$ cat src/rtl/multi_channel_clock_divider.sv
`default_nettype none
// ============================================================================
// Module   : multi_channel_clock_divider
// Purpose  : NUM_CH independent flip-flop clock dividers running from clk_in.
//            Each channel has a runtime-programmable half-period, a glitch-free
//            run enable and responds to a shared phase-alignment strobe.
//            New half-periods take effect only at a toggle boundary (or
//            immediately on an idle channel), so no runt pulse is produced.
// Ports    : clk_in     - input clock, all logic on its rising edge
//            rst_n      - asynchronous active-low reset
//            en         - per-channel run enable
//            sync       - one-cycle phase-alignment strobe (all channels)
//            cfg_valid  - config write request
//            cfg_ready  - config write accepted when valid & ready
//            cfg_ch     - target channel of the config write
//            cfg_half   - new half-period in clk_in cycles
//            cfg_err    - one-cycle pulse: write rejected (half == 0)
//            clk_out    - divided clocks (registered)
//            rise_tick  - one-cycle pulse with each 0->1 edge of clk_out
//            pending    - shadow half-period waiting to be applied
// Revision : 1.0 - initial multi-channel release
// ============================================================================
module multi_channel_clock_divider #(
  parameter int NUM_CH       = 4,
  parameter int CNT_WIDTH    = 16,
  parameter int DEFAULT_HALF = 25,
  parameter int CH_W         = (NUM_CH > 1) ? $clog2(NUM_CH) : 1
) (
  input  logic                 clk_in,
  input  logic                 rst_n,
  input  logic [NUM_CH-1:0]    en,
  input  logic                 sync,
  input  logic                 cfg_valid,
  output logic                 cfg_ready,
  input  logic [CH_W-1:0]      cfg_ch,
  input  logic [CNT_WIDTH-1:0] cfg_half,
  output logic                 cfg_err,
  output logic [NUM_CH-1:0]    clk_out,
  output logic [NUM_CH-1:0]    rise_tick,
  output logic [NUM_CH-1:0]    pending
);

  localparam int                   c_ch_span      = 1 << CH_W;
  localparam logic [CNT_WIDTH-1:0] c_one          = CNT_WIDTH'(1);
  localparam logic [CNT_WIDTH-1:0] c_default_half = CNT_WIDTH'(DEFAULT_HALF);

  // pending widened to the full index range so cfg_ch can never index out of
  // bounds when NUM_CH is not a power of two.
  logic [c_ch_span-1:0] w_pend_pad;
  logic                 w_ch_ok;
  logic                 w_accept;
  logic                 w_zero_half;
  logic                 r_err;

  always_comb begin
    w_pend_pad             = '0;
    w_pend_pad[NUM_CH-1:0] = pending;
  end

  assign w_ch_ok     = (32'(cfg_ch) < 32'(NUM_CH));
  // A channel with a value already queued refuses further writes until the
  // queued value has been applied.
  assign cfg_ready   = rst_n & w_ch_ok & ~w_pend_pad[cfg_ch];
  assign w_accept    = cfg_valid & cfg_ready;
  assign w_zero_half = (cfg_half == '0);

  always_ff @(posedge clk_in or negedge rst_n) begin
    if (!rst_n) begin
      r_err <= 1'b0;
    end else begin
      r_err <= w_accept & w_zero_half;
    end
  end

  assign cfg_err = r_err;

  generate
    for (genvar i = 0; i < NUM_CH; i++) begin : g_ch
      logic [CNT_WIDTH-1:0] r_cnt;
      logic [CNT_WIDTH-1:0] r_half;
      logic [CNT_WIDTH-1:0] r_shadow;
      logic                 r_clk;
      logic                 r_rise;
      logic                 r_pend;
      logic                 w_wr;
      logic                 w_run;
      logic                 w_tc;

      assign w_wr  = w_accept & ~w_zero_half & (cfg_ch == CH_W'(i));
      // A disabled channel keeps counting while high so that the high phase
      // is never cut short; it stops once it has toggled back to 0.
      assign w_run = en[i] | r_clk;
      assign w_tc  = (r_cnt == (r_half - c_one));

      always_ff @(posedge clk_in or negedge rst_n) begin
        if (!rst_n) begin
          r_cnt    <= '0;
          r_half   <= c_default_half;
          r_shadow <= '0;
          r_clk    <= 1'b0;
          r_rise   <= 1'b0;
          r_pend   <= 1'b0;
        end else begin
          r_rise <= 1'b0;
          if (sync && w_run) begin
            // Phase alignment. A draining (disabled) channel is forced low
            // here; its queued value is applied on the following idle cycle.
            r_cnt <= '0;
            r_clk <= 1'b0;
            if (en[i] && r_pend) begin
              r_half <= r_shadow;
              r_pend <= 1'b0;
            end
            // A write landing with sync is queued, not applied by this sync.
            if (w_wr) begin
              r_shadow <= cfg_half;
              r_pend   <= 1'b1;
            end
          end else if (!w_run) begin
            // Idle: counter parked at 0, queued or direct writes apply now.
            r_cnt <= '0;
            if (r_pend) begin
              r_half <= r_shadow;
              r_pend <= 1'b0;
            end else if (w_wr) begin
              r_half <= cfg_half;
            end
          end else begin
            if (w_tc) begin
              // The toggle itself uses the old half; the new one governs
              // the phase that starts here.
              r_cnt  <= '0;
              r_clk  <= ~r_clk;
              r_rise <= ~r_clk;
              if (r_pend) begin
                r_half <= r_shadow;
                r_pend <= 1'b0;
              end
            end else begin
              r_cnt <= r_cnt + c_one;
            end
            if (w_wr) begin
              r_shadow <= cfg_half;
              r_pend   <= 1'b1;
            end
          end
        end
      end

      assign clk_out[i]   = r_clk;
      assign rise_tick[i] = r_rise;
      assign pending[i]   = r_pend;
    end
  endgenerate

endmodule
`default_nettype wire
$ cat config.mk
export PLATFORM = ihp-sg13g2
export DESIGN_NAME = multi_channel_clock_divider
export DESIGN_NICKNAME = d
export VERILOG_FILES = /design/src/rtl/multi_channel_clock_divider.sv
export SDC_FILE = /design/constraint.sdc
export NUM_CORES = 1
export LEC_CHECK = 0
export BUFFER_PORTS_ARGS = -buffer_cell sg13g2_buf_2
export CAP_MARGIN = 20
export CORE_MARGIN = 20
export CORE_UTILIZATION = 62
export CTS_CLUSTER_DIAMETER = 200
export DETAILED_ROUTE_END_ITERATION = 10
export PLACE_DENSITY = 0.93
export SETUP_SLACK_MARGIN = 0.1
export SLEW_MARGIN = 0
export SYNTH_ARGS = -nofsm -noshare
export SYNTH_HDL_FRONTEND = slang
export SYNTH_SLANG_ARGS = --single-unit
$ cat constraint.sdc
create_clock -name clk_in -period 2 [get_ports clk_in]
set_input_delay 0.2 -clock clk_in [delete_from_list [all_inputs] [get_ports clk_in]]
set_output_delay 0.2 -clock clk_in [all_outputs]
set_load 0.005 [all_outputs]
# Word level (Yosys, flattened, before mapping)
# Index checks and enable logic that the tools add are counted.
[word_totals]
ff_bits = 205
in_bits = 26
[classes]
addsub = 8
order_cmp = 1
eq_ne = 27
mux = 102
bitwise = 18
reduce_logical = 34
[op_table]
columns = ["cell", "n"]
rows = [
  ["16-bit two-way mux", 52],
  ["16-bit by 1-bit adder with 16-bit output (second input constant)", 4],
  ["16-bit equality test", 4],
  ["16-bit by 1-bit subtractor with 16-bit output (second input constant)", 4],
  ["1-bit two-way mux", 49],
  ["3-bit by 2-bit inequality test with 1-bit output (second input constant)", 8],
  ["16-bit logical NOT", 1],
  ["4-bit by 2-bit inequality test with 1-bit output (second input constant)", 4],
  ["2-bit AND reduction", 8],
  ["4-bit AND reduction", 4],
  ["2-bit nonzero test", 8],
  ["3-bit by 1-bit inequality test with 1-bit output (second input constant)", 4],
  ["3-bit nonzero test", 4],
  ["1-bit AND", 8],
  ["1-bit logical AND", 8],
  ["2-bit by 1-bit inequality test with 1-bit output (second input constant)", 4],
  ["1-bit NOT", 6],
  ["2-bit equality test (second input constant)", 2],
  ["1-bit OR", 4],
  ["2-bit by 3-bit less-than comparator with 1-bit output (second input constant)", 1],
  ["1-bit binary-select mux with 2-bit select", 1],
  ["2-bit by 1-bit equality test with 1-bit output (second input constant)", 1],
  ["2-bit logical NOT", 1],
]

# Longest topological paths before layout
# Gate-level depths: netlist of the first run.
[logic_depth]
word_depth = 11
ltp_mapped = 13

# Worst setup path after synthesis of the first run
# Ideal clock, no wire load.
[synth_path]
path_type = "reg2reg"
startpoint = "register g_ch[0].r_half[5]"
endpoint = "register g_ch[0].r_cnt[9]"
setup_ns = 0.120
t_arrival_ns = 1.650
t_required_ns = 1.880
setup_slack_ns = 0.231
path_stages_with_launch = 13
path_buffers = 4
synth_period_minus_slack_ns = 1.769
path_cell_list = "dfrbpq_1 -> buf_8 -> nor4_2 -> nand4_1 -> nor3_1 -> xnor2_1 -> nand4_1 -> nor4_2 -> buf_8 -> or3_2 -> buf_8 -> buf_8 -> nor2_1"
[synth_via]
elab_chain_cells = 5
[synth_rtl]
columns = ["item", "line_no", "rtl"]
rows = [
  ["start: declaration", "80", "logic [CNT_WIDTH-1:0] r_half;"],
  ["start signal: assignment", "98", "r_half <= c_default_half;"],
  ["start signal: assignment", "111", "r_half <= r_shadow;"],
  ["start signal: assignment", "123", "r_half <= r_shadow;"],
  ["16-bit by 1-bit subtractor with 16-bit output", "93", "assign w_tc = (r_cnt == (r_half - c_one));"],
  ["16-bit equality test", "93", ""],
  ["16-bit two-way mux", "129", "if (w_tc) begin"],
  ["16-bit two-way mux", "119", "end else if (!w_run) begin"],
  ["16-bit two-way mux", "105", "if (sync && w_run) begin"],
  ["end signal: assignment", "140", "r_cnt <= r_cnt + c_one;"],
  ["end: declaration", "79", "logic [CNT_WIDTH-1:0] r_cnt;"],
]
# Every way passes these cells.
# A chain may end at the register's enable or synchronous reset.

# Worst setup path after layout of the first run
[layout_path]
startpoint = "register g_ch[0].r_half[3]"
endpoint = "register g_ch[0].r_rise"
[layout_via]
elab_chain_cells = 5
[layout_rtl]
columns = ["item", "line_no", "rtl"]
rows = [
  ["16-bit by 1-bit subtractor with 16-bit output", "93", ""],
  ["16-bit equality test", "93", ""],
  ["1-bit two-way mux", "129", ""],
  ["1-bit two-way mux", "119", ""],
  ["1-bit two-way mux", "105", ""],
  ["end signal: assignment", "134", "r_rise <= ~r_clk;"],
  ["end: declaration", "83", "logic r_rise;"],
]
# Every way passes these cells.

==> results of run 1 <==
## cell type report
class / count / area [µm²] / area share
inverters: 70 / 381 / 0.0153
clock buffers: 34 / 1410 / 0.0566
flip-flops and latches: 205 / 10100 / 0.403
repair buffers: 208 / 1930 / 0.0773
multi-input cells: 1005 / 11200 / 0.448
## per-layer routing
layer / share of wire / track usage
Metal5: 0.00032 / 0
Metal4: 0.11 / 0.0122
Metal3: 0.38 / 0.145
Metal2: 0.51 / 0.289
## registers in the layout, indices dropped and copies added, names as in the netlist
register	count
g_ch.r_rise	4
g_ch.r_pend	4
g_ch.r_half	64
cfg_err	1
g_ch.r_shadow	64
g_ch.r_cnt	64
g_ch.r_clk	4
## worst max-delay path: stages (launching register included)
cell and delay, ns:
dfrbpq_2 0.22, and2_2 0.14, nand4_1 0.14, buf_2 0.13, nor4_2 0.14, mux2_1 0.14
nand4_1 0.19, buf_1 0.12, buf_1 0.08, buf_1 0.06, buf_1 0.06, buf_1 0.07
buf_1 0.08, nor4_2 0.13, and3_1 0.15
## cell families (layout without fill, tap and decap cells)
logic type	count (synthesis)	after routing	share of synthesized area
xor gates and xnor gates	106	106	0.0678
buffers and inverters	214	312	0.0730
and+or+nand+nor	619	619	0.250
muxes	105	105	0.0848
DFF	205	205	0.442
AOI/OAI and AO/OA	175	175	0.0821
## synth_stat cells (6+ instances only)
master    instances
nor2b_1          36
dfrbpq_1        205
a221oi_1         37
or4_1             7
buf_1           108
and2_1           33
a21oi_1          33
nand4_1          18
mux2_1          104
buf_2            19
nor4_2           14
nor4_1           33
nor2_1          159
buf_4             9
and3_1            6
a22oi_1          13
buf_8             8
nand3_1          58
or3_1             8
nand2_1          74
xnor2_1          46
xor2_1           60
a21o_1           13
nor3_1           78
and4_1           13
nand3b_1         10
or2_1            28
o21ai_1          78
nand2b_1         40
inv_1            70
## power by group through the flow
stage	registers, mW	clock network, mW	logic (mW)
global route	6.77	3.56	1.95
CTS	6.70	3.42	1.67
global placement	6.70	0	1.53
floorplan	6.58	0	1.32
detailed placement	6.73	0	1.63
finish	6.73	3.43	1.81
## repair_timing
action                                  CTS  global route
pin swaps                                 3            27
setup buffers                            11            21
resized for setup                         6            64
endpoints found under the setup margin   56           120
## worst paths after layout
path                                                   end  slack [ns]  depth (start not counted)
min reg2reg                g_ch[3].r_shadow[4]$_DFFE_PN0P_        0.29                          2
max                               g_ch[0].r_rise$_DFF_PN0_        0.04                         14
max reg2reg                       g_ch[0].r_rise$_DFF_PN0_        0.04                         14
min                               g_ch[3].r_rise$_DFF_PN0_        0.16                          3
min in group asynchronous    g_ch[0].r_half[5]$_DFFE_PN0P_        0.31                          2
max in group asynchronous      g_ch[2].r_cnt[15]$_DFF_PN0_        0.69                          6
==> flow_summary.ini, run 1 <==
[cts]
root_buffer = buf_8
cts.clk_slew.worst_paths_ns = 0.03
hold_buffers = 0
cts_sinks = 205
cts_tree = built
worstSkewPairLatency_ns = 0.31
h-tree-depth = 2
max-clock-path-buffers = 3
cts-buffers-inserted = 31

[finish]
fin_util = 0.705
fin_area_um2 = 24900
layout-drive-gt1-share = 0.107
final_common_cell = dfrbpq_1
finalNonFillerCells = 1522
n_fill_cell = 1425
fin_nets = 1547
layout_common_cells = dfrbpq_1 (198), nor2_1 (151), buf_1 (134), mux2_1 (104), o21ai_1 (78)
area_growth_pct = 9.88
antenna_cells = 0

[sta]
slew_headroom = 0.750
finalSetupViolCount = 0
rsz0062_at_grt = true
setup_slack_ns = 0.0430
fin_crit_sh = 0.978
hold_viol = 0
slew_viol_final = 0
fin_worst_skew_ns = 0.0105
worst_pin_slew_ns = 0.626
final.setup.tns_ns = 0
fanout_violations = 0
fin_crit_ns = 1.96
fmax_mhz = 511
hold_ws_ns = 0.156

[synth]
synth_cells = 1424
synth_top_area_share = 0.442
synth.distinct_cells = 36
ys_warn_count = 1
synth-seq-cells = 205
synth_nets = 1450
yosysTopAreaCell = dfrbpq_1
synth_flop_cell = dfrbpq_1
yosysSeqAreaShare = 0.442
synth_area_um2 = 22700
yosys-top-cells-area = dfrbpq_1 (44%), mux2_1 (8.3%), nor2_1 (5.1%)
syn_area_per_cell_um2 = 15.9

[placement]
dp_slack_ns = -0.00245
port_buffers = 39
dp.cells = 1456
placed_area_um2 = 22900
place_congestion = 0.517
dp_hpwl_mm = 33.0

[worst_hold_path]
min-delay-start = en[3]
hold_path.class = primary input to register

[setup_path]
criticalPathCategory = register to register
crit_path_start_kind = register
timing.rr.start = g_ch[0].r_half[3]$_DFFE_PN1P_
critPathMaxFanout = 5
arrival_ns = 2.14
cp.required_ns = 2.19
crit_start = g_ch[0].r_half[3]$_DFFE_PN1P_
worstSetupEndpointType = register

[pwr]
p_switching_mw = 2.52
power_density_nw_per_um2 = 479
seq_power_share = 0.562
internal-power_mw = 9.44
comb_power_share = 0.151
p_clk_frac = 0.286
peakVddDrop_mv = 16.8
total_power_mw = 12.0
p_leak_nw = 848
switching_share = 0.211

[routing]
drt-initial-drc-count = 906
viasPerCell = 7.26
drc = 0
wl_metal4_mm = 5.02
totalWireLength_mm = 47.2
ant_nets = 0
wl_per_cell_um = 31.0
wl_metal2_mm = 24.3
first_pass_iters = 6
vias = 11000
wl_metal3_mm = 17.9

[floorplanning]
tapCellCount = 0
ios = 40
fp.dieH_um = 231
start_util = 0.642
fp-row-count = 49
core_um2 = 35400
die_w_um = 231
die-area_um2 = 53500

[global_route]
grt_start_max_net_pins = 9
grt_pass1_vias = 10100
antenna_found_initial = 0
grt-ovfl-total = 0
grt_pass1_wl_mm = 69.3
grtUsageTotal = 0.107

[flow_run]
drv_cap = 0

[run_status]
status = finished clean
Note: power is estimated with default switching activity, not from simulation.
==> inputs of run 2 (changes only) <==
- ABC_AREA: unset -> 1
- PLACE_DENSITY: 0.93 -> 0.94
==> flow_summary.ini, run 2 <==
[run_status]
status = finished, violations left
violations = setup timing

[setup_path]
slowest_delay_ns = 0.20
critPathMaxFanout = 8
criticalPathCategory = register to register
worstSetupEndpointType = register
crit_path_start_kind = register
critPathSlowestCell = dfrbpq_2
cp.required_ns = 2.19
crit_family = simple AND/OR/NAND/NOR gates
crit_buf_inv = 6
path_cells = inv_4, nor3_2, nand4_1, buf_2, nor2_2, buf_1, buf_2, xor2_1, xnor2_1, nand2_1, nor2_2, nand2_2, nor2_2, nand3_1, nor2_2, nand2_2, nand2_2, buf_1, buf_8, nand4_1, nand2_2
arrival_ns = 2.61

[global_route]
grtUsageTotal = 0.113
grt_busiest_layer = Metal2
grt_pass1_vias = 9793
grt_start_max_net_pins = 9
use_metal2 = 0.314
grtUsagemetal3 = 0.150
antenna_found_initial = 0
use_metal4 = 0.00796
grt_pass1_wl_mm = 66.1
grt-ovfl-total = 0

[synth]
synth.distinct_cells = 28
synth_flop_cell = dfrbpq_1
yosys-top-cells-area = dfrbpq_1 (49%), nand2_1 (13%), o21ai_1 (5.5%)
syn_area_per_cell_um2 = 14.5
yosysMostFrequentCell = nand2_1
synth-seq-cells = 205
synth_nets = 1437
yosysSeqAreaShare = 0.492
synthTopCellsByCount = nand2_1 (367), dfrbpq_1 (205), nor2_1 (141)
ys_warn_count = 1
synth_cells = 1411
yosysTopAreaCell = dfrbpq_1
synth_top_area_share = 0.492
synth_area_um2 = 20400

[pwr]
total_power_mw = 12.3
p_leak_nw = 690
peakVddDrop_mv = 10.4
power_density_nw_per_um2 = 494

[sta]
slew_viol_final = 0
hold_viol = 0
finalSetupViolCount = 140
slew_headroom = 0.850
final.setup.tns_ns = -35.73
fin_crit_sh = 1.21
fin_worst_skew_ns = 0.0129
worst_pin_slew_ns = 0.376
hold_ws_ns = 0.100
setup_slack_ns = -0.418
rsz0062_at_grt = true
fanout_violations = 0
fmax_mhz = 413
fin_crit_ns = 2.42

[floorplanning]
start_util = 0.635
fp.dieH_um = 221
die-area_um2 = 49000
tapCellCount = 0
core_um2 = 32100
ios = 40
fp-row-count = 47
die_w_um = 221

[routing]
wl_per_cell_um = 30.8
drc = 0
viasPerCell = 7.12
ant_nets = 0
drt-initial-drc-count = 1227
totalWireLength_mm = 50.3
first_pass_iters = 5
vias = 11600

[cts]
cts_sinks = 205
max-clock-path-buffers = 3
worstSkewPairLatency_ns = 0.31
cts_tree = built
hold_buffers = 0
h-tree-depth = 2
cts.clk_slew.worst_paths_ns = 0.03
root_buffer = buf_8
cts-buffers-inserted = 31

[placement]
port_buffers = 39
placed_area_um2 = 21300
place_congestion = 0.490
dp_hpwl_mm = 26.2

[finish]
antenna_cells = 0
final_common_cell = nand2_1
layout-drive-gt1-share = 0.253
fin_nets = 1656
n_fill_cell = 1057
fin_area_um2 = 24900
layout_common_cells = nand2_1 (250), dfrbpq_1 (195), buf_1 (164), nand2_2 (147), o21ai_1 (123)
area_growth_pct = 22.2
top_regs = g_ch.r_cnt: 64 flops, g_ch.r_half: 64 flops, g_ch.r_shadow: 64 flops

[flow_run]
drv_cap = 0

[worst_hold_path]
hold_path.class = primary input to register
## run 2: cell types whose count changed after synthesis, moves of 47 or more
cell | previous run | this run
xor2_1 | 60 | 13
mux2_1 | 104 | 0
nand2_1 | 74 | 367
inv_1 | 70 | 120
nand4_1 | 18 | 71
buf_1 | 108 | 57
## run 2: worst min-delay path: cells and delay by family
family                 cells  cell delay [ns]
buffers and inverters      1             0.07
AND/OR/NAND/NOR            2             0.09
## run 2: final cells by class
class | instances | area [µm²] | area share
multi-input cells | 1001 | 9810 | 0.393
inverters | 124 | 702 | 0.0282
clock buffers | 34 | 1410 | 0.0566
flip-flops and latches | 205 | 10100 | 0.403
repair buffers | 267 | 2950 | 0.118
## run 2: worst paths after layout
kind	slack, ns	to	depth (start not counted)	from
worst max-delay path	-0.42	g_ch[2].r_half[4]$_DFFE_PN1P_	21	g_ch[2].r_half[0]$_DFFE_PN1P_
worst min-delay path	0.10	g_ch[0].r_rise$_DFF_PN0_	3	en[0]
worst max register to register	-0.42	g_ch[2].r_half[4]$_DFFE_PN1P_	21	g_ch[2].r_half[0]$_DFFE_PN1P_
worst min register to register	0.28	g_ch[1].r_cnt[0]$_DFF_PN0_	1	g_ch[1].r_cnt[0]$_DFF_PN0_
max in group asynchronous	0.51	g_ch[2].r_half[8]$_DFFE_PN0P_	7	rst_n
min in group asynchronous	0.26	g_ch[1].r_cnt[1]$_DFF_PN0_	2	rst_n
## run 2: repair_timing
item / in CTS / in global routing
resized for setup: 155 / 129
pin swaps: 48 / 55
endpoints found under the hold margin: 0 / 0
endpoints found under the setup margin: 123 / 179
setup buffers: 48 / 32
## run 2: kinds of logic after synthesis
family | share of synthesized area
xor gates and xnor gates | 0.0562
and+or+nand+nor | 0.311
AOI/OAI and AO/OA | 0.0684
buffers and inverters | 0.0727
DFF | 0.492
## run 2: stage by stage
| step | setup WS [ns] | instances | utilization |
|---|---|---|---|
| finish | -0.418 | 1631 | 0.776 |
| global route | -0.541 | 1631 | 0.776 |
| CTS | -0.0766 | 1599 | 0.747 |
| detailed placement | -0.143 | 1517 | 0.661 |
| global placement | -0.00949 | 1517 | 0.661 |
| floorplan | -0.0227 | 1411 | - |
## run 2: report_power, final
group | internal, mW | total [mW] | switching [mW]
Sequential | 6.38 | 6.75 | 0.369
Combinational | 0.866 | 2.07 | 1.20
Clock | 2.24 | 3.50 | 1.26
Total | 9.49 | 12.3 | 2.83
## run 2: metal layers
| layer | wire, µm | vias up |
|---|---|---|
| Metal1 | - | 5141 |
| Metal2 | 24500 | 5387 |
| Metal3 | 18000 | 1040 |
| Metal4 | 7500 | 39 |
| Metal5 | 214 | - |
==> inputs of run 3 (changes only) <==
- CORE_UTILIZATION: 62 -> 35
- GPL_ROUTABILITY_DRIVEN: unset -> 0
- MAX_ROUTING_LAYER: unset -> Metal4
- PLACE_DENSITY: 0.94 -> 0.62
==> flow_summary.ini, run 3 (same netlist as run 2, synthesis figures left out) <==
[routing]
drc = 0
ant_nets = 0
viasPerCell = 5.85
first_pass_iters = 5
vias = 9519
wl_per_cell_um = 22.8
totalWireLength_mm = 37.1
drt-initial-drc-count = 453

[finish]
final_common_cell = nand2_1
top_regs = g_ch.r_cnt: 64 flops, g_ch.r_half: 64 flops, g_ch.r_shadow: 64 flops
finalNonFillerCells = 1628
layout-drive-gt1-share = 0.252
area_growth_pct = 23.1
fin_nets = 1653
antenna_cells = 0
layout_common_cells = nand2_1 (273), dfrbpq_1 (194), buf_1 (151), nand2_2 (124), o21ai_1 (123)
n_fill_cell = 3447

[setup_path]
crit_start = g_ch[3].r_half[1]$_DFFE_PN0P_
criticalPathCategory = register to register
arrival_ns = 2.21
cp.required_ns = 2.19
critPathMaxFanout = 8
worstSetupEndpointType = register
timing.rr.start = g_ch[3].r_half[1]$_DFFE_PN0P_
crit_path_start_kind = register

[pwr]
total_power_mw = 12.0
peakVddDrop_mv = 9.22
p_leak_nw = 2170
power_density_nw_per_um2 = 476

[floorplanning]
die_w_um = 282
ios = 40
fp-row-count = 63
fp.dieH_um = 282
core_um2 = 57400
die-area_um2 = 79200
start_util = 0.356
tapCellCount = 0

[sta]
final.setup.tns_ns = -0.184
slew_headroom = 0.861
fanout_violations = 0
worst_pin_slew_ns = 0.348
setup_slack_ns = -0.0232
fin_crit_ns = 2.02
fin_worst_skew_ns = 0.00499
rsz0062_at_grt = true
fin_crit_sh = 1.01
slew_viol_final = 0
finalSetupViolCount = 13
fmax_mhz = 494
hold_viol = 0

[cts]
cts_sinks = 205
h-tree-depth = 2
cts_tree = built
hold_buffers = 0
max-clock-path-buffers = 3
root_buffer = buf_8
cts-buffers-inserted = 31
worstSkewPairLatency_ns = 0.30
cts.clk_slew.worst_paths_ns = 0.03

[global_route]
grt_pass1_wl_mm = 58.5
grtUsageTotal = 0.0825
antenna_found_initial = 0
grt_start_max_net_pins = 9
grt_pass1_vias = 9406
grt-ovfl-total = 0

[worst_hold_path]
min-delay-start = en[0]
hold_path.class = primary input to register

[run_status]
status = finished, violations left
violations = setup timing

[placement]
dp_hpwl_mm = 26.8
port_buffers = 39
dp.cells = 1535
dp_slack_ns = -0.0675

[flow_run]
drv_cap = 0
run 3: timing repair:
item,4_1_cts,5_1_grt
setup endpoints to repair,121,155
resized for setup,121,149
pin swaps,19,25
cloned,0,0
setup buffers,42,17
hold endpoints to repair,0,0
run 3: final cells by class:
type	count	area [µm²]	area share
sequential	205	10100	0.400
multi-input combinational	1001	9810	0.391
timing repair buffer	264	3140	0.125
clock buffer	34	1410	0.0562
inverter	124	695	0.0277
run 3: where the power goes:
part           switching [mW]  internal, mW  total [mW]
logic                   0.942         0.884        1.83
clock network            1.21          2.24        3.45
registers               0.306          6.38        6.69
total                    2.45          9.50        12.0
run 3: path summary, 6_finish.rpt:
check,cells after the start,end,slack (ns)
max in group asynchronous,6,g_ch[1].r_cnt[1]$_DFF_PN0_,0.60
worst max-delay path,20,g_ch[3].r_half[3]$_DFFE_PN1P_,-0.02
worst min-delay path,3,g_ch[0].r_rise$_DFF_PN0_,0.09
worst min register to register,1,g_ch[3].r_cnt[0]$_DFF_PN0_,0.28
min in group asynchronous,1,g_ch[0].r_rise$_DFF_PN0_,0.10
worst max register to register,20,g_ch[3].r_half[3]$_DFFE_PN1P_,-0.02
run 3: critical path, stage by stage (launching register included):
cell and delay, ns:
dfrbpq_2 0.18, inv_2 0.03, nand2_2 0.05, nor2_2 0.07, nand4_1 0.15, nor2_2 0.08, nand3b_1 0.13, nor3_2 0.17
nand2_2 0.09, nor2_2 0.07, nand3b_1 0.15, nand3_1 0.09, nand2_2 0.07, nor2_2 0.06, nand2_2 0.06, nand2_2 0.06
nand3_1 0.10, buf_2 0.13, buf_8 0.10, nand2_2 0.03, nand2_2 0.04
run 3: per-stage QoR:
| stage | cell area [µm²] | hold slack [ns] | util |
|---|---|---|---|
| after global routing | 25100 | 0.0436 | 0.438 |
| after CTS | 24000 | 0.0556 | 0.418 |
| after global placement | 21500 | 0.277 | 0.375 |
| after floorplan | 20600 | 0.266 | - |
| after detailed placement | 21500 | 0.281 | 0.375 |
| final | 25100 | 0.0856 | 0.438 |
run 3: layer usage:
layer / part of all wire / vias to the layer above / track usage / wire, µm
Metal1: - / 5148 / - / -
Metal2: 0.58 / 4218 / 0.158 / 21700
Metal3: 0.39 / 153 / 0.0879 / 14500
Metal4: 0.026 / 0 / 0.000325 / 959
Metal5: 0 / - / - / 0
